This design was run with a modified .lib file in place of the original IHP SG13G2 PDK's. Gate delays, capacitances and power were changed (see the excerpt below), so these are not the results of the original IHP SG13G2. The PDK's .lef, .gds and wire RC files are unchanged.

===== src/rtl/alu.sv =====
// alu: 16-bit ALU with combinational result/flags and registered copies.
module alu (
   input  logic        clk,
   input  logic        rst_n,
   input  logic [15:0] a,
   input  logic [15:0] b,
   input  logic [3:0]  alu_op,
   output logic [15:0] result,
   output logic        zero,
   output logic        carry,
   output logic        overflow,
   output logic        negative,
   output logic [15:0] result_q,
   output logic [3:0]  flags_q
);
   localparam logic [3:0] OP_ADD  = 4'h0;
   localparam logic [3:0] OP_SUB  = 4'h1;
   localparam logic [3:0] OP_AND  = 4'h2;
   localparam logic [3:0] OP_OR   = 4'h3;
   localparam logic [3:0] OP_SLT  = 4'h4;
   localparam logic [3:0] OP_SLL  = 4'h5;
   localparam logic [3:0] OP_SRL  = 4'h6;
   localparam logic [3:0] OP_XOR  = 4'h7;
   localparam logic [3:0] OP_NOR  = 4'h8;
   localparam logic [3:0] OP_SRA  = 4'h9;
   localparam logic [3:0] OP_SLTU = 4'hA;
   logic [16:0] sum;
   logic [16:0] diff;
   logic        no_borrow;
   assign sum       = {1'b0, a} + {1'b0, b};
   assign diff      = {1'b0, a} - {1'b0, b};
   assign no_borrow = ~diff[16];
   // Compares share the subtractor so carry reports NOT borrow of a-b.
   always_comb begin
      result   = '0;
      carry    = 1'b0;
      overflow = 1'b0;
      case (alu_op)
         OP_ADD: begin
            result   = sum[15:0];
            carry    = sum[16];
            overflow = (a[15] == b[15]) && (sum[15] != a[15]);
         end
         OP_SUB: begin
            result   = diff[15:0];
            carry    = no_borrow;
            overflow = (a[15] != b[15]) && (diff[15] != a[15]);
         end
         OP_AND:  result = a & b;
         OP_OR:   result = a | b;
         OP_XOR:  result = a ^ b;
         OP_NOR:  result = ~(a | b);
         OP_SLT: begin
            result = {15'b0, $signed(a) < $signed(b)};
            carry  = no_borrow;
         end
         OP_SLTU: begin
            result = {15'b0, diff[16]};
            carry  = no_borrow;
         end
         OP_SLL:  result = b << a[3:0];
         OP_SRL:  result = b >> a[3:0];
         OP_SRA:  result = $signed(b) >>> a[3:0];
         default: result = '0;
      endcase
   end
   assign zero     = result == 16'h0000;
   assign negative = result[15];
   always_ff @(posedge clk or negedge rst_n) begin
      if (!rst_n) begin
         result_q <= '0;
         flags_q  <= '0;
      end else begin
         result_q <= result;
         flags_q  <= {negative, overflow, carry, zero};
      end
   end
endmodule


===== config.mk =====
export PLATFORM = ihp-sg13g2
export DESIGN_NAME = alu
export DESIGN_NICKNAME = d
export VERILOG_FILES = /design/src/rtl/alu.sv
export SDC_FILE = /design/constraint.sdc
export NUM_CORES = 1
export LEC_CHECK = 0
export BUFFER_PORTS_ARGS = -buffer_cell sg13g2_buf_1
export CAP_MARGIN = 10
export CORE_ASPECT_RATIO = 0.75
export CORE_UTILIZATION = 35
export CTS_CLUSTER_DIAMETER = 120
export CTS_CLUSTER_SIZE = 4
export DETAILED_ROUTE_END_ITERATION = 7
export LIB_FILES = /design/modified/sg13g2_stdcell_typ_1p20V_25C.lib
export PLACE_DENSITY = 0.51
export SYNTH_ARGS = -nofsm -noshare
export SYNTH_HDL_FRONTEND = slang
export SYNTH_SLANG_ARGS = --single-unit

===== constraint.sdc =====
create_clock -name clk -period 1.8 [get_ports clk]
set_input_delay 0.09 -clock clk [delete_from_list [all_inputs] [get_ports clk]]
set_output_delay 0.09 -clock clk [all_outputs]
set_load 0.01 [all_outputs]

===== ihp-sg13g2_excerpts/config.mk =====
# Excerpt of ihp-sg13g2/config.mk
# A value set with ?= is a default, which the design's own settings replace.
export DONT_USE_CELLS += \
sg13g2_lgcp_1 \
sg13g2_sighold \
sg13g2_slgcp_1 \
sg13g2_dfrbp_2
export IO_PLACER_V ?= Metal2
export IO_PLACER_H ?= Metal3
export MIN_ROUTING_LAYER    ?= Metal2
export MAX_ROUTING_LAYER    ?= Metal5

===== ihp-sg13g2_excerpts/tech.lef =====
# Excerpt of ihp-sg13g2/lef/sg13g2_tech.lef
LAYER Metal1
  TYPE ROUTING ;
  DIRECTION HORIZONTAL ;
  PITCH 0.42 ;
  WIDTH 0.16 ;
END Metal1
LAYER Metal2
  TYPE ROUTING ;
  DIRECTION VERTICAL ;
  PITCH 0.48 ;
  WIDTH 0.20 ;
END Metal2
LAYER Metal3
  TYPE ROUTING ;
  DIRECTION HORIZONTAL ;
  PITCH 0.42 ;
  WIDTH 0.20 ;
END Metal3
LAYER Metal4
  TYPE ROUTING ;
  DIRECTION VERTICAL ;
  PITCH 0.48 ;
  WIDTH 0.20 ;
END Metal4
LAYER Metal5
  TYPE ROUTING ;
  DIRECTION HORIZONTAL ;
  PITCH 0.42 ;
  WIDTH 0.20 ;
END Metal5
# Excerpt of ihp-sg13g2/lef/sg13g2_stdcell.lef
SITE CoreSite
  CLASS CORE ;
  SIZE 0.48 BY 3.78 ;
END CoreSite

===== ihp-sg13g2_excerpts/setRC.tcl =====
# Excerpt of ihp-sg13g2/setRC.tcl
# Resistance in kohm and capacitance in pF, per um of wire. Final timing uses extracted values instead.
set_layer_rc -layer Metal2 -resistance 2.53519E-03 -capacitance 1.69121E-04
set_layer_rc -layer Metal3 -resistance 1.54329E-03 -capacitance 1.82832E-04
set_layer_rc -layer Metal4 -resistance 6.31424E-04 -capacitance 1.66454E-04
set_layer_rc -layer Metal5 -resistance 6.84051E-04 -capacitance 8.57431E-05
set_wire_rc -signal -resistance 2.07259E-03 -capacitance 1.73072E-04
set_wire_rc -clock -resistance 2.48603E-03 -capacitance 1.44812E-04

===== ihp-sg13g2_excerpts/modified/cells.lib =====
/* modified .lib (not the original values) */
/* An excerpt, not the whole library; the values are the modified ones that the flow read. Cells:
   for some kinds of gate, the type with the most total area after synthesis (run 1). Some cells of
   the worst setup path after synthesis (run 1) are included. Delay tables are given for some arcs
   of that path, cut to the rows and columns near its slews and loads. Where several tables fit an
   arc's edges, the slowest sets its delay; tables that set no delay on this path are left out. The
   other tables are samples, cut to their first index points. Other cells, attributes and tables are
   omitted. */
/* /design/modified/sg13g2_stdcell_typ_1p20V_25C.lib (modified) */
library (sg13g2_stdcell_typ_1p20V_25C) {
  delay_model : table_lookup;
  capacitive_load_unit (1,pf);
  leakage_power_unit : "1pW";
  time_unit : "1ns";
  voltage_unit : "1V";
  nom_voltage : 1.2;
  power_lut_template (POWER_7x7ds1) {
    variable_1 : input_transition_time;
    variable_2 : total_output_net_capacitance;
  }
  lu_table_template (TIMING_DELAY_7x7ds1) {
    variable_1 : input_net_transition;
    variable_2 : total_output_net_capacitance;
  }
  power_lut_template (passive_POWER_7x1ds1) {
    variable_1 : input_transition_time;
  }
  cell (sg13g2_a21oi_1) {
    area : 9.072;
    cell_leakage_power : 120.201;
    pin (Y) {
      direction : "output";
      function : "!((A1*A2)+B1)";
      max_capacitance : 0.3;
    }
    pin (A1) {
      direction : "input";
      capacitance : 0.00253169;
    }
    pin (A2) {
      direction : "input";
      capacitance : 0.00256157;
    }
    pin (B1) {
      direction : "input";
      capacitance : 0.00241776;
    }
  }
  cell (sg13g2_a22oi_1) {
    area : 10.8486;
    pin (Y) {
      direction : "output";
      function : "!((A1*A2)+(B1*B2))";
      max_capacitance : 0.3;
      timing () {
        related_pin : "A1";
        timing_sense : negative_unate;
        timing_type : combinational;
        when : "(A2 * B1)";
        cell_fall (TIMING_DELAY_7x7ds1) {
          index_1 ("0.0186, 0.0966, 0.174");
          index_2 ("0.001, 0.0234");
          values ( \
            "0.0378155, 0.118719", \
            "0.0646733, 0.154453", \
            "0.0819967, 0.186251" \
          );
        }
      }
    }
    pin (A1) {
      direction : "input";
      capacitance : 0.00260703;
    }
    pin (A2) {
      direction : "input";
      capacitance : 0.00260038;
    }
    pin (B1) {
      direction : "input";
      capacitance : 0.00255181;
    }
    pin (B2) {
      direction : "input";
      capacitance : 0.00253293;
    }
  }
  cell (sg13g2_and2_1) {
    area : 9.072;
    cell_leakage_power : 149.995;
    pin (X) {
      direction : "output";
      function : "(A*B)";
      max_capacitance : 0.3;
    }
    pin (A) {
      direction : "input";
      capacitance : 0.0019832;
    }
    pin (B) {
      direction : "input";
      capacitance : 0.00197817;
    }
  }
  cell (sg13g2_and4_1) {
    area : 14.5152;
    pin (X) {
      direction : "output";
      function : "(A*B*C*D)";
      max_capacitance : 0.3;
      timing () {
        related_pin : "C";
        timing_sense : positive_unate;
        timing_type : combinational;
        cell_rise (TIMING_DELAY_7x7ds1) {
          index_1 ("0.0186, 0.0966, 0.174");
          index_2 ("0.001, 0.0234, 0.039");
          values ( \
            "0.120753, 0.194814, 0.234971", \
            "0.145947, 0.220265, 0.260706", \
            "0.165149, 0.24049, 0.28104" \
          );
        }
      }
    }
    pin (A) {
      direction : "input";
      capacitance : 0.00184842;
    }
    pin (B) {
      direction : "input";
      capacitance : 0.00194672;
    }
    pin (C) {
      direction : "input";
      capacitance : 0.00194313;
    }
    pin (D) {
      direction : "input";
      capacitance : 0.00194934;
    }
  }
  cell (sg13g2_buf_1) {
    area : 7.2576;
    cell_leakage_power : 145.618;
    pin (X) {
      direction : "output";
      function : "A";
      max_capacitance : 0.3;
    }
    pin (A) {
      direction : "input";
      capacitance : 0.00203705;
    }
  }
  cell (sg13g2_buf_8) {
    area : 23.5872;
    pin (X) {
      direction : "output";
      function : "A";
      max_capacitance : 2.4;
      timing () {
        related_pin : "A";
        timing_sense : positive_unate;
        timing_type : combinational;
        cell_rise (TIMING_DELAY_7x7ds1) {
          index_1 ("0.0186, 0.0966, 0.174");
          index_2 ("0.001, 0.1872, 0.312");
          values ( \
            "0.0497247, 0.114553, 0.153594", \
            "0.0833739, 0.149249, 0.188158", \
            "0.105266, 0.172888, 0.211713" \
          );
        }
      }
    }
    pin (A) {
      direction : "input";
      capacitance : 0.0077092;
    }
  }
  cell (sg13g2_dfrbpq_1) {
    area : 48.9888;
    cell_leakage_power : 684.091;
    pin (Q) {
      direction : "output";
      function : "IQ";
      max_capacitance : 0.3;
      timing () {
        related_pin : "CLK";
        timing_sense : non_unate;
        timing_type : rising_edge;
        cell_rise (TIMING_DELAY_7x7ds1) {
          index_1 ("0.0186, 0.0966");
          index_2 ("0.001, 0.0234");
          values ( \
            "0.159438, 0.225987", \
            "0.197761, 0.264896" \
          );
        }
      }
    }
    pin (CLK) {
      direction : "input";
      capacitance : 0.00321283;
      internal_power () {
        rise_power (passive_POWER_7x1ds1) {
          index_1 ("0.0186, 0.0966");
          values ( \
            "0.00927931, 0.00895482" \
          );
        }
      }
    }
    pin (D) {
      direction : "input";
      capacitance : 0.00164676;
    }
    pin (RESET_B) {
      direction : "input";
      capacitance : 0.00590053;
    }
    ff (IQ,IQN) {
      clear : "RESET_B'";
      clocked_on : "CLK";
      next_state : "D";
    }
  }
  cell (sg13g2_inv_1) {
    area : 5.4432;
    cell_leakage_power : 85.0543;
    pin (Y) {
      direction : "output";
      function : "!(A)";
      max_capacitance : 0.3;
      timing () {
        related_pin : "A";
        timing_sense : negative_unate;
        timing_type : combinational;
        cell_rise (TIMING_DELAY_7x7ds1) {
          index_1 ("0.0186, 0.0966");
          index_2 ("0.001, 0.0234, 0.039");
          values ( \
            "0.0113106, 0.0466933, 0.0704754", \
            "0.0219084, 0.0700585, 0.0947881" \
          );
        }
      }
    }
    pin (A) {
      direction : "input";
      capacitance : 0.0025807;
    }
  }
  cell (sg13g2_mux4_1) {
    area : 38.1024;
    cell_leakage_power : 506.823;
    pin (X) {
      direction : "output";
      function : "(A0*(!S0*!S1))+(A1*(S0*!S1))+(A2*(!S0*S1))+(A3*(S0*S1))";
      max_capacitance : 0.3;
      timing () {
        related_pin : "A0";
        timing_sense : positive_unate;
        timing_type : combinational;
        cell_rise (TIMING_DELAY_7x7ds1) {
          index_1 ("0.0186, 0.0966");
          index_2 ("0.001, 0.0234, 0.039");
          values ( \
            "0.078371, 0.12379, 0.149421", \
            "0.0971542, 0.14265, 0.168291" \
          );
        }
      }
      internal_power () {
        related_pin : "S1";
        rise_power (POWER_7x7ds1) {
          index_1 ("0.0186, 0.0966");
          index_2 ("0.001, 0.0234");
          values ( \
            "0.00483371, 0.00502819", \
            "0.00502442, 0.00525998" \
          );
        }
      }
    }
    pin (A0) {
      direction : "input";
      capacitance : 0.00272675;
    }
    pin (A1) {
      direction : "input";
      capacitance : 0.00270455;
    }
    pin (A2) {
      direction : "input";
      capacitance : 0.00272543;
    }
    pin (A3) {
      direction : "input";
      capacitance : 0.00278595;
    }
    pin (S0) {
      direction : "input";
      capacitance : 0.0080838;
    }
    pin (S1) {
      direction : "input";
      capacitance : 0.00491769;
    }
  }
  cell (sg13g2_nand2_1) {
    area : 7.2576;
    cell_leakage_power : 76.3709;
    pin (Y) {
      direction : "output";
      function : "!(A*B)";
      max_capacitance : 0.3;
    }
    pin (A) {
      direction : "input";
      capacitance : 0.00227988;
    }
    pin (B) {
      direction : "input";
      capacitance : 0.00235271;
    }
  }
  cell (sg13g2_nand4_1) {
    area : 10.8864;
    pin (Y) {
      direction : "output";
      function : "!(A*B*C*D)";
      max_capacitance : 0.3;
      timing () {
        related_pin : "D";
        timing_sense : negative_unate;
        timing_type : combinational;
        cell_fall (TIMING_DELAY_7x7ds1) {
          index_1 ("0.0966, 0.174");
          index_2 ("0.001, 0.0234");
          values ( \
            "0.107706, 0.287085", \
            "0.125235, 0.310302" \
          );
        }
      }
    }
    pin (A) {
      direction : "input";
      capacitance : 0.00226811;
    }
    pin (B) {
      direction : "input";
      capacitance : 0.00237817;
    }
    pin (C) {
      direction : "input";
      capacitance : 0.00239297;
    }
    pin (D) {
      direction : "input";
      capacitance : 0.00236948;
    }
  }
  cell (sg13g2_nor2_1) {
    area : 7.2576;
    cell_leakage_power : 113.605;
    pin (Y) {
      direction : "output";
      function : "!(A+B)";
      max_capacitance : 0.3;
      timing () {
        related_pin : "A";
        timing_sense : negative_unate;
        timing_type : combinational;
        cell_rise (TIMING_DELAY_7x7ds1) {
          index_1 ("0.0966, 0.174, 0.3294");
          index_2 ("0.001, 0.0234, 0.039");
          values ( \
            "0.0439591, 0.136707, 0.197061", \
            "0.0525736, 0.154901, 0.216025", \
            "0.0631172, 0.186906, 0.252329" \
          );
        }
      }
    }
    pin (A) {
      direction : "input";
      capacitance : 0.00337515;
    }
    pin (B) {
      direction : "input";
      capacitance : 0.00324016;
    }
  }
  cell (sg13g2_o21ai_1) {
    area : 9.072;
    cell_leakage_power : 100.046;
    pin (Y) {
      direction : "output";
      function : "!((A1+A2)*B1)";
      max_capacitance : 0.3;
      timing () {
        related_pin : "A1";
        timing_sense : negative_unate;
        timing_type : combinational;
        cell_rise (TIMING_DELAY_7x7ds1) {
          index_1 ("0.0186, 0.0966");
          index_2 ("0.001, 0.0234");
          values ( \
            "0.0507995, 0.169957", \
            "0.0724647, 0.194584" \
          );
        }
      }
      internal_power () {
        related_pin : "B1";
        rise_power (POWER_7x7ds1) {
          index_1 ("0.0186, 0.0966, 0.174");
          index_2 ("0.001, 0.0234");
          values ( \
            "0.00163983, 0.00213711", \
            "0.00149133, 0.00190857", \
            "0.0016349, 0.0017685" \
          );
        }
      }
    }
    pin (A1) {
      direction : "input";
      capacitance : 0.00367499;
    }
    pin (A2) {
      direction : "input";
      capacitance : 0.00364125;
    }
    pin (B1) {
      direction : "input";
      capacitance : 0.0034985;
    }
  }
  cell (sg13g2_or3_1) {
    area : 12.7008;
    cell_leakage_power : 129.238;
    pin (X) {
      direction : "output";
      function : "(A+B+C)";
      max_capacitance : 0.3;
      timing () {
        related_pin : "B";
        timing_sense : positive_unate;
        timing_type : combinational;
        cell_rise (TIMING_DELAY_7x7ds1) {
          index_1 ("0.0186, 0.0966, 0.174");
          index_2 ("0.001, 0.0234");
          values ( \
            "0.0557462, 0.115788", \
            "0.0907605, 0.151363", \
            "0.113873, 0.175628" \
          );
        }
      }
    }
    pin (A) {
      direction : "input";
      capacitance : 0.00210133;
    }
    pin (B) {
      direction : "input";
      capacitance : 0.00204738;
    }
    pin (C) {
      direction : "input";
      capacitance : 0.00194649;
    }
  }
  cell (sg13g2_xor2_1) {
    area : 14.5152;
    cell_leakage_power : 144.157;
    pin (X) {
      direction : "output";
      function : "(A^B)";
      max_capacitance : 0.3;
      timing () {
        related_pin : "A";
        timing_sense : non_unate;
        timing_type : combinational;
        cell_rise (TIMING_DELAY_7x7ds1) {
          index_1 ("0.0186, 0.0966, 0.174");
          index_2 ("0.001, 0.0234");
          values ( \
            "0.0516791, 0.167787", \
            "0.0768588, 0.196915", \
            "0.092268, 0.221434" \
          );
        }
      }
    }
    pin (A) {
      direction : "input";
      capacitance : 0.00603253;
    }
    pin (B) {
      direction : "input";
      capacitance : 0.00539239;
    }
  }
}

# results with the modified .lib
# Use of the excerpt's cells after synthesis (run 1)
# synth_cells_by_type
cell_type	count	area_um2
dfrbpq_1	19	930.8
o21ai_1	96	870.9
mux4_1	19	723.9
nor2_1	87	631.4
a21oi_1	64	580.6
buf_1	80	580.6
nand2_1	70	508.0
a22oi_1	23	249.5
nand4_1	19	206.8
inv_1	37	201.4
xor2_1	13	188.7
and2_1	16	145.2
or3_1	8	101.6
buf_8	3	70.8
and4_1	3	43.5
types not in the excerpt (19)	256	3079.0
all cells	813	9112.9

# Cell delays on the worst setup path before layout (run 1)
# No wires, ideal clock.
# synth_path_start
path_kind	input to register
input_arrival_ns	0.0900
# synth_arcs
cell_type	arc	edges	input_transition_ns	load_cap_pF	arc_delay_ns
buf_8	A to X	rise to rise	0.0000	0.0316	0.0523
a22oi_1	A1 to Y	rise to fall	0.0252	0.0032	0.0481
buf_4	A to X	fall to fall	0.0394	0.0140	0.0725
o21ai_1	A1 to Y	fall to rise	0.0236	0.0123	0.1124
nand4_1	D to Y	rise to fall	0.1187	0.0071	0.1620
nand3_1	B to Y	fall to rise	0.1176	0.0044	0.0734
and2_1	A to X	rise to rise	0.0535	0.0078	0.0906
buf_8	A to X	rise to rise	0.0410	0.0103	0.0626
or3_1	B to X	rise to rise	0.0177	0.0025	0.0593
nand4_1	C to Y	rise to fall	0.0220	0.0151	0.1902
nor2_1	A to Y	fall to rise	0.1965	0.0020	0.0587
and4_1	C to X	rise to rise	0.0445	0.0025	0.1340
nand3_1	B to Y	rise to fall	0.0333	0.0063	0.0895
nor4_2	C to Y	fall to rise	0.0824	0.0116	0.1174
# synth_capture
arrival_time_ns	1.4130
t_required_ns	1.6525
slack_ns	0.2396

# results with the modified .lib
==> results.json, run 1 <==
{
  "critPathRequiredTime_ns": 1.71,
  "final_cell_mix": "buf_1, o21ai_1, nor2_1",
  "worst_slack_ns": 0.0601,
  "cts_sinks": 19,
  "synth_area_mm2": 0.00911,
  "die_y_um": 175,
  "hold_viol": 0,
  "fanout_violations": 0,
  "grtUsageTotal_pct": 10.1,
  "grt_pass1_wl_um": 46100,
  "dp_hpwl_um": 25800,
  "vias": 6821,
  "clk_path_buf_depth": 2,
  "placed_cell_area_mm2": 0.0106,
  "finalWeightedCongestion": 0.541,
  "fmax_ghz": 0.575,
  "rsz0062_at_grt": "true",
  "ant_nets": 0,
  "seq_area_frac_synth_pct": 10.2,
  "hold_start": "a[15]",
  "max_cap_viol_count": 0,
  "hold_path_depth": 4,
  "tightest_slew_ns": 0.242,
  "slew_headroom_pct": 90.3,
  "cts_made_buffers": 5,
  "yosys-top-cells-area": "dfrbpq_1, o21ai_1, mux4_1",
  "vdd_drop_max_mv": 4.78,
  "fin_util_pct": 45.6,
  "avgSynthCellArea_um2": 11.2,
  "hold_end": "flags_q[2]",
  "grt_pass1_vias": 6700,
  "grt_max_degree": 9,
  "coreArea_mm2": 0.0253,
  "cts-root-buf": "buf_8",
  "nNetsFinal": 1087,
  "critPathCaptureType": "primary output",
  "power.total_mw": 1.91,
  "drc": 0,
  "via_per_inst": 6.51,
  "netlist.area_leader.share_pct": 10.2,
  "antennaDiodeCount": 0,
  "row_count": 36,
  "wl_um": 30200,
  "well_tap_count": 0,
  "hold_class": "input pin to flop",
  "p_leak_nw": 753,
  "power_density_mw_per_mm2": 166,
  "timing.hold.ws_ns": 0.296,
  "drive_gt1_share_pct": 11.7,
  "preCtsSetupSlack_ns": -0.130,
  "fin_crit_sh_pct": 96.7,
  "ys_warn_count": 1,
  "antenna_found_initial": 0,
  "cts_tree": "built",
  "path_clk_slew_ns": 0.02,
  "grt_overflow": 0,
  "final.min_clock_period_ns": 1.74,
  "arrival_ns": 1.65,
  "die_x_um": 221,
  "wire_per_inst_um": 28.9,
  "syn_nets": 851,
  "cts-htree-levels": 2,
  "start_kind": "input pin",
  "synth_cell_types": 34,
  "slew_violations": 0,
  "portBuffers": 77,
  "outcome": "finished, final reports clean",
  "cp_max_fo": 8,
  "area_delta_synth_final_pct": 26.4,
  "final_area_mm2": 0.0115,
  "fillCellCount": 1703,
  "critical_path_class": "input pin to primary output",
  "drt_pass1_iterations": 5,
  "first_iter_violations": 422,
  "die_area_mm2": 0.0387,
  "num_io_pins": 78,
  "synth.largest_area_cell": "dfrbpq_1",
  "mostFrequentLayoutCell": "buf_1",
  "ys_seq_elements": 19,
  "initial_core_util_pct": 36.1,
  "setup-violations-final": 0,
  "synthesis.instances": 813
}
## final cells by class
class | instances | area (um^2) | area share [%]
Timing Repair Buffer | 330 | 3020 | 26.2
Sequential cell | 19 | 931 | 8.08
Clock buffer | 6 | 132 | 1.15
Inverter | 37 | 203 | 1.76
Multi-Input combinational cell | 656 | 7230 | 62.8
## how the worst max path moves through the flow
stage | from | end | slack [ns] | depth (start not counted)
3_5_place_dp | a[1] | zero | -0.13 | 16
6_report | b[7] | zero | 0.06 | 17
4_1_cts | b[0] | zero | 0.0004 | 14
2_1_floorplan | b[0] | flags_q[0] | 0.24 | 14
5_1_grt | a[0] | zero | -0.06 | 17
3_3_place_gp | a[1] | zero | -0.12 | 16
## logic make-up (layout without fill, tap and decap cells)
kind of cell,count (synthesis),count (layout),synth area share (%)
AO/OA/AOI/OAI,227,227,25.3
XOR/XNOR,21,21,3.34
buffers and inverters,138,373,11.7
flip-flops,19,19,10.2
multiplexers,58,58,15.7
AND/OR/NAND/NOR,350,350,33.7
## flip-flops by register name, summed over array words and instances (netlist names)
| register | cells |
|---|---|
| flags_q | 4 |
| result_q | 15 |
## per-layer routing
metal / vias up / track usage (%) / wire length [um]
Metal3: 257 / 18.3 / 14800
Metal1: 3377 / - / -
Metal5: - / 0 / 40
Metal2: 3181 / 22.3 / 14100
Metal4: 6 / 0.203 / 1290
## worst max-delay path, stage by stage
cell,delay [ns]
buf_1,0.08
buf_2,0.12
buf_4,0.10
nor2_1,0.04
a21oi_1,0.03
mux2_2,0.09
a21oi_2,0.07
o21ai_1,0.09
a221oi_1,0.15
nand4_1,0.14
buf_2,0.10
nor2_2,0.03
and4_1,0.14
nand3_1,0.09
buf_4,0.09
nor4_2,0.09
buf_2,0.09
## power breakdown
| part | internal, mW | switching (mW) |
|---|---|---|
| Combinational | 0.450 | 0.618 |
| Clock | 0.197 | 0.110 |
| Sequential | 0.528 | 0.00523 |
| Total | 1.18 | 0.734 |
## synth_stat cells
| master | number |
|---|---|
| a221oi_1 | 25 |
| nor4_2 | 2 |
| nor2_1 | 87 |
| nor2b_2 | 1 |
| nor2b_1 | 34 |
| a21oi_1 | 64 |
| inv_1 | 37 |
| xnor2_1 | 8 |
| nor4_1 | 16 |
| or2_1 | 11 |
| mux2_1 | 39 |
| buf_16 | 1 |
| a21o_1 | 18 |
| and3_1 | 5 |
| buf_4 | 2 |
| and2_1 | 16 |
| mux4_1 | 19 |
| nand4_1 | 19 |
| buf_8 | 3 |
| nand2b_1 | 23 |
| buf_1 | 80 |
| or4_1 | 2 |
| a21oi_2 | 1 |
| buf_2 | 15 |
| nand3b_1 | 5 |
| o21ai_1 | 96 |
| nand2_1 | 70 |
| or3_1 | 8 |
| a22oi_1 | 23 |
| and4_1 | 3 |
| nor3_1 | 23 |
| nand3_1 | 25 |
| xor2_1 | 13 |
| dfrbpq_1 | 19 |
## repair_timing
item | in CTS | in global routing
setup buffers | 12 | 19
hold buffers | 0 | 0
setup endpoints to repair | 1 | 7
pin swaps | 15 | 48
gates resized for setup | 22 | 80
## through the flow
step / TNS (ns) / instances
after detailed placement: -0.202 / 1011
final: 0 / 1048
after global placement: -0.179 / 1011
after global routing: -0.149 / 1048
after CTS: 0 / 1029
after floorplan: 0 / 813
No activity file was read; power rests on OpenSTA's default activity.
==> inputs of run 2 (changes only) <==
--- a/config.mk
+++ b/config.mk
@@ -12,8 +12,10 @@
 export CTS_CLUSTER_DIAMETER = 120
 export CTS_CLUSTER_SIZE = 4
 export DETAILED_ROUTE_END_ITERATION = 7
+export GPL_TIMING_DRIVEN = 0
 export LIB_FILES = /design/modified/sg13g2_stdcell_typ_1p20V_25C.lib
 export PLACE_DENSITY = 0.51
+export SKIP_LAST_GASP = 1
 export SYNTH_ARGS = -nofsm -noshare
 export SYNTH_HDL_FRONTEND = slang
 export SYNTH_SLANG_ARGS = --single-unit
# results with the modified .lib
==> results.json, run 2 (synthesis gave the netlist of run 1 again) <==
{
  "tightest_slew_ns": 0.258,
  "start_kind": "input pin",
  "well_tap_count": 0,
  "first_iter_violations": 493,
  "cts_tree": "built",
  "final_cell_mix": "buf_1, o21ai_1, nor2_1",
  "grt_overflow": 0,
  "cts_sinks": 19,
  "worst_slack_ns": -0.106,
  "area_delta_synth_final_pct": 27.8,
  "power_density_mw_per_mm2": 170,
  "antennaDiodeCount": 0,
  "wire_per_inst_um": 32.8,
  "fanout_violations": 0,
  "cp_max_fo": 6,
  "num_io_pins": 78,
  "final_area_mm2": 0.0116,
  "setup-violations-final": 6,
  "wl_um": 33600,
  "coreArea_mm2": 0.0253,
  "rsz0062_at_grt": "true",
  "fin_util_pct": 46.1,
  "drt_pass1_iterations": 5,
  "via_per_inst": 6.76,
  "slew_violations": 0,
  "hold_viol": 0,
  "critPathRequiredTime_ns": 1.71,
  "power.total_mw": 1.98,
  "mostFrequentLayoutCell": "buf_1",
  "dp_hpwl_um": 27200,
  "cts_made_buffers": 5,
  "fmax_ghz": 0.525,
  "largest-register": "result_q",
  "placed_cell_area_mm2": 0.0100,
  "startpoint": "a[1]",
  "grt_pass1_wl_um": 50000,
  "die_y_um": 175,
  "arrival_ns": 1.82,
  "row_count": 36,
  "cts-htree-levels": 2,
  "cts_hold_buf": 0,
  "drive_gt1_share_pct": 14.6,
  "drc": 0,
  "final.min_clock_period_ns": 1.91,
  "grtUsageTotal_pct": 11.3,
  "max_cap_viol_count": 0,
  "clk_path_buf_depth": 2,
  "fillCellCount": 1649,
  "p_leak_nw": 763,
  "largest_reg_flops": 15,
  "reg_top3": "result_q: 15 flops, flags_q: 4 flops",
  "slew_headroom_pct": 89.7,
  "path_clk_slew_ns": 0.03,
  "die_area_mm2": 0.0387,
  "fin_crit_sh_pct": 106,
  "preCtsSetupSlack_ns": -0.550,
  "critPathCaptureType": "primary output",
  "ant_nets": 0,
  "finalWeightedCongestion": 0.538,
  "violations": "setup timing",
  "cts-root-buf": "buf_8",
  "grt_pass1_vias": 6867,
  "portBuffers": 53,
  "nNetsFinal": 1063,
  "vias": 6921,
  "die_x_um": 221,
  "vdd_drop_max_mv": 2.49,
  "critical_path_class": "input pin to primary output",
  "outcome": "finished, violations left",
  "initial_core_util_pct": 36.1,
  "antenna_found_initial": 0,
  "grt_max_degree": 9,
  "hold_class": "input pin to asynchronous set/reset pin"
}
==> run 2: per-stage QoR <==
stage	setup TNS (ns)	hold WS [ns]	std cells
3_5_place_dp	-6.25	0.317	937
6_report	-0.270	0.290	1024
3_3_place_gp	-1.96	0.316	866
4_1_cts	-0.0772	0.262	996
2_1_floorplan	0	0.189	813
5_1_grt	-0.929	0.322	1024
==> run 2: final timing paths <==
path | to | slack (ns) | cells past startpoint
max in group asynchronous | result_q[8] | 1.22 | 3
min in group clk | flags_q[2] | 0.34 | 5
worst max-delay path | result[4] | -0.11 | 24
worst min-delay path | result_q[4] | 0.29 | 2
==> run 2: layout make-up <==
type                       count  area, um^2  area share [%]
multi-input combinational    656        7270            62.5
timing repair buffer         212        2170            18.6
inverter                      37         207            1.78
sequential                    19         931            7.99
clock buffer                   6         132            1.14
buffer                        94         931            7.99
==> run 2: power breakdown <==
group | switching [mW] | total (mW) | internal (mW)
Combinational | 0.656 | 1.13 | 0.470
Sequential | 0.00557 | 0.534 | 0.528
Clock | 0.117 | 0.315 | 0.198
==> run 2: what timing repair did <==
item / 4_1_cts / 5_1_grt
setup buffers: 59 / 32
endpoints found under the hold margin: 0 / 0
gates cloned: 0 / 0
endpoints found under the setup margin: 25 / 16
pin swaps: 35 / 38
resized for setup: 114 / 67
==> run 2: critical path: stages <==
cell      delay, ns
buf_16         0.05
buf_16         0.06
buf_16         0.06
buf_1          0.08
nor2_1         0.10
o21ai_1        0.11
a221oi_1       0.18
buf_2          0.11
xnor2_1        0.06
a221oi_1       0.11
buf_2          0.11
buf_1          0.06
buf_1          0.06
buf_1          0.05
buf_1          0.05
buf_1          0.06
buf_1          0.06
buf_1          0.05
buf_1          0.05
buf_1          0.05
buf_1          0.05
buf_1          0.05
inv_1          0.02
buf_2          0.07
==> run 2: routing by layer <==
metal | GRT usage [%] | vias up | part of all wire (%) | wire length, um
Metal1 | - | 3335 | - | -
Metal2 | 24.2 | 3287 | 45 | 14900
Metal3 | 21.0 | 290 | 51 | 17000
Metal4 | 0.0676 | 9 | 4.5 | 1510
Metal5 | 0 | - | 0.22 | 73
==> inputs of run 3 (changes only) <==
--- a/config.mk
+++ b/config.mk
@@ -8,14 +8,13 @@
 export BUFFER_PORTS_ARGS = -buffer_cell sg13g2_buf_1
 export CAP_MARGIN = 10
 export CORE_ASPECT_RATIO = 0.75
-export CORE_UTILIZATION = 35
+export CORE_UTILIZATION = 57
 export CTS_CLUSTER_DIAMETER = 120
 export CTS_CLUSTER_SIZE = 4
 export DETAILED_ROUTE_END_ITERATION = 7
 export GPL_TIMING_DRIVEN = 0
 export LIB_FILES = /design/modified/sg13g2_stdcell_typ_1p20V_25C.lib
-export PLACE_DENSITY = 0.51
-export SKIP_LAST_GASP = 1
+export PLACE_DENSITY = 0.77
 export SYNTH_ARGS = -nofsm -noshare
 export SYNTH_HDL_FRONTEND = slang
 export SYNTH_SLANG_ARGS = --single-unit
# results with the modified .lib
==> results.json, run 3 (synthesis gave the netlist of run 1 again) <==
{
  "drc": 0,
  "cp_max_fo": 8,
  "critPathRequiredTime_ns": 1.71,
  "busiest_layer": "Metal2",
  "fin_util_pct": 74.8,
  "slew_headroom_pct": 87.2,
  "die_y_um": 145,
  "row_count": 28,
  "hold_viol": 0,
  "routed-wl-metal3_um": 14700,
  "outcome": "finished, violations left",
  "cts_tree": "built",
  "startpoint": "a[1]",
  "wl_metal2_um": 12600,
  "largest_reg_flops": 15,
  "critical_path_class": "input pin to primary output",
  "grt_max_degree": 9,
  "slew_violations": 0,
  "cts_sinks": 19,
  "ant_nets": 0,
  "rsz0062_at_grt": "true",
  "path_clk_slew_ns": 0.02,
  "area_delta_synth_final_pct": 26.3,
  "finalWeightedCongestion": 0.610,
  "num_io_pins": 78,
  "grt_pass1_wl_um": 47700,
  "cts_made_buffers": 5,
  "coreArea_mm2": 0.0154,
  "crit_end": "zero",
  "max_cap_viol_count": 0,
  "grtUsageTotal_pct": 15.6,
  "p_leak_nw": 311,
  "well_tap_count": 0,
  "tightest_slew_ns": 0.321,
  "arrival_ns": 1.90,
  "drive_gt1_share_pct": 14.0,
  "via_per_inst": 7.47,
  "wire_per_inst_um": 31.7,
  "clk_path_buf_depth": 2,
  "setup-violations-final": 8,
  "antenna_found_initial": 0,
  "grt_use_metal2_pct": 36.5,
  "cts-root-buf": "buf_8",
  "nNetsFinal": 1069,
  "fin_crit_sh_pct": 110,
  "use_metal3_pct": 25.5,
  "violations": "setup timing",
  "critPathCaptureType": "primary output",
  "setup_tns_ns": -0.749,
  "largest-register": "result_q",
  "preCtsSetupSlack_ns": -0.483,
  "grt_use_metal4_pct": 1.76,
  "grt_overflow": 0,
  "wl_um": 32700,
  "wl_metal4_um": 5130,
  "final_cell_mix": "buf_1, o21ai_1, nor2_1",
  "portBuffers": 53,
  "vdd_drop_max_mv": 3.62,
  "timing.hold.ws_ns": 0.267,
  "antennaDiodeCount": 0,
  "final.min_clock_period_ns": 1.99,
  "first_iter_violations": 1154,
  "power_density_mw_per_mm2": 173,
  "initial_core_util_pct": 59.2,
  "vias": 7699,
  "reg_top3": "result_q: 15 flops, flags_q: 4 flops",
  "hold_class": "input pin to flop",
  "worst_slack_ns": -0.185,
  "dp_hpwl_um": 24800,
  "drt_pass1_iterations": 5,
  "fanout_violations": 0,
  "die_area_mm2": 0.0262,
  "grt_pass1_vias": 6842,
  "start_kind": "input pin",
  "cts-htree-levels": 2,
  "die_x_um": 181,
  "fmax_ghz": 0.504,
  "mostFrequentLayoutCell": "buf_1"
}
==> run 3: changes by cell type in the layout (fill, tap and decap cells not counted), sizes merged <==
cell and change:
buf +6
==> run 3: critical path: stages <==
cell	delay (ns)
buf_16	0.05
buf_16	0.06
buf_16	0.06
a22oi_1	0.08
buf_4	0.10
o21ai_1	0.04
buf_2	0.08
a221oi_1	0.28
xnor2_1	0.12
a221oi_1	0.20
buf_1	0.11
nand4_1	0.09
nor3_1	0.07
and4_1	0.15
nand3_1	0.11
nor4_2	0.10
buf_2	0.10
==> run 3: worst min path at each step <==
stage,start,end,slack (ns),depth (start not counted)
2_1_floorplan,rst_n,flags_q[0],0.19,0
3_3_place_gp,result_q[14],result_q[14],0.32,1
3_5_place_dp,flags_q[2],flags_q[2],0.32,1
4_1_cts,rst_n,result_q[12],0.27,2
5_1_grt,rst_n,result_q[14],0.30,2
6_report,a[15],flags_q[2],0.27,4
==> run 3: repair_timing <==
item,4_1_cts,5_1_grt
hold buffers,0,0
endpoints found under the setup margin,20,17
pin swaps,29,34
setup buffers,55,47
gates resized for setup,86,71
==> run 3: layer usage <==
layer	up-vias	share of wire (%)
Metal3	830	45
Metal5	-	0.80
Metal1	3348	-
Metal4	47	16
Metal2	3474	39
==> run 3: area by class of cell <==
class                   instances  area, um^2
multi-input cells             656        7290
fillers                       755        3880
repair buffers                218        2020
plain buffers                  94         936
flip-flops and latches         19         931
inverters                      37         201
clock buffers                   6         132
==> run 3: through the flow <==
| stage | total power, mW | instances | instance area [um^2] |
|---|---|---|---|
| floorplan | 1.15 | 813 | 9110 |
| global placement | 1.38 | 866 | 9500 |
| detailed placement | 1.45 | 937 | 10000 |
| CTS | 1.86 | 994 | 10900 |
| global route | 2.09 | 1030 | 11500 |
| finish | 1.99 | 1030 | 11500 |
==> run 3: report_power, final <==
part	internal [mW]	total [mW]	switching [mW]
Sequential	0.528	0.534	0.00611
Clock	0.198	0.319	0.121
Combinational	0.462	1.14	0.674
Total	1.19	1.99	0.801
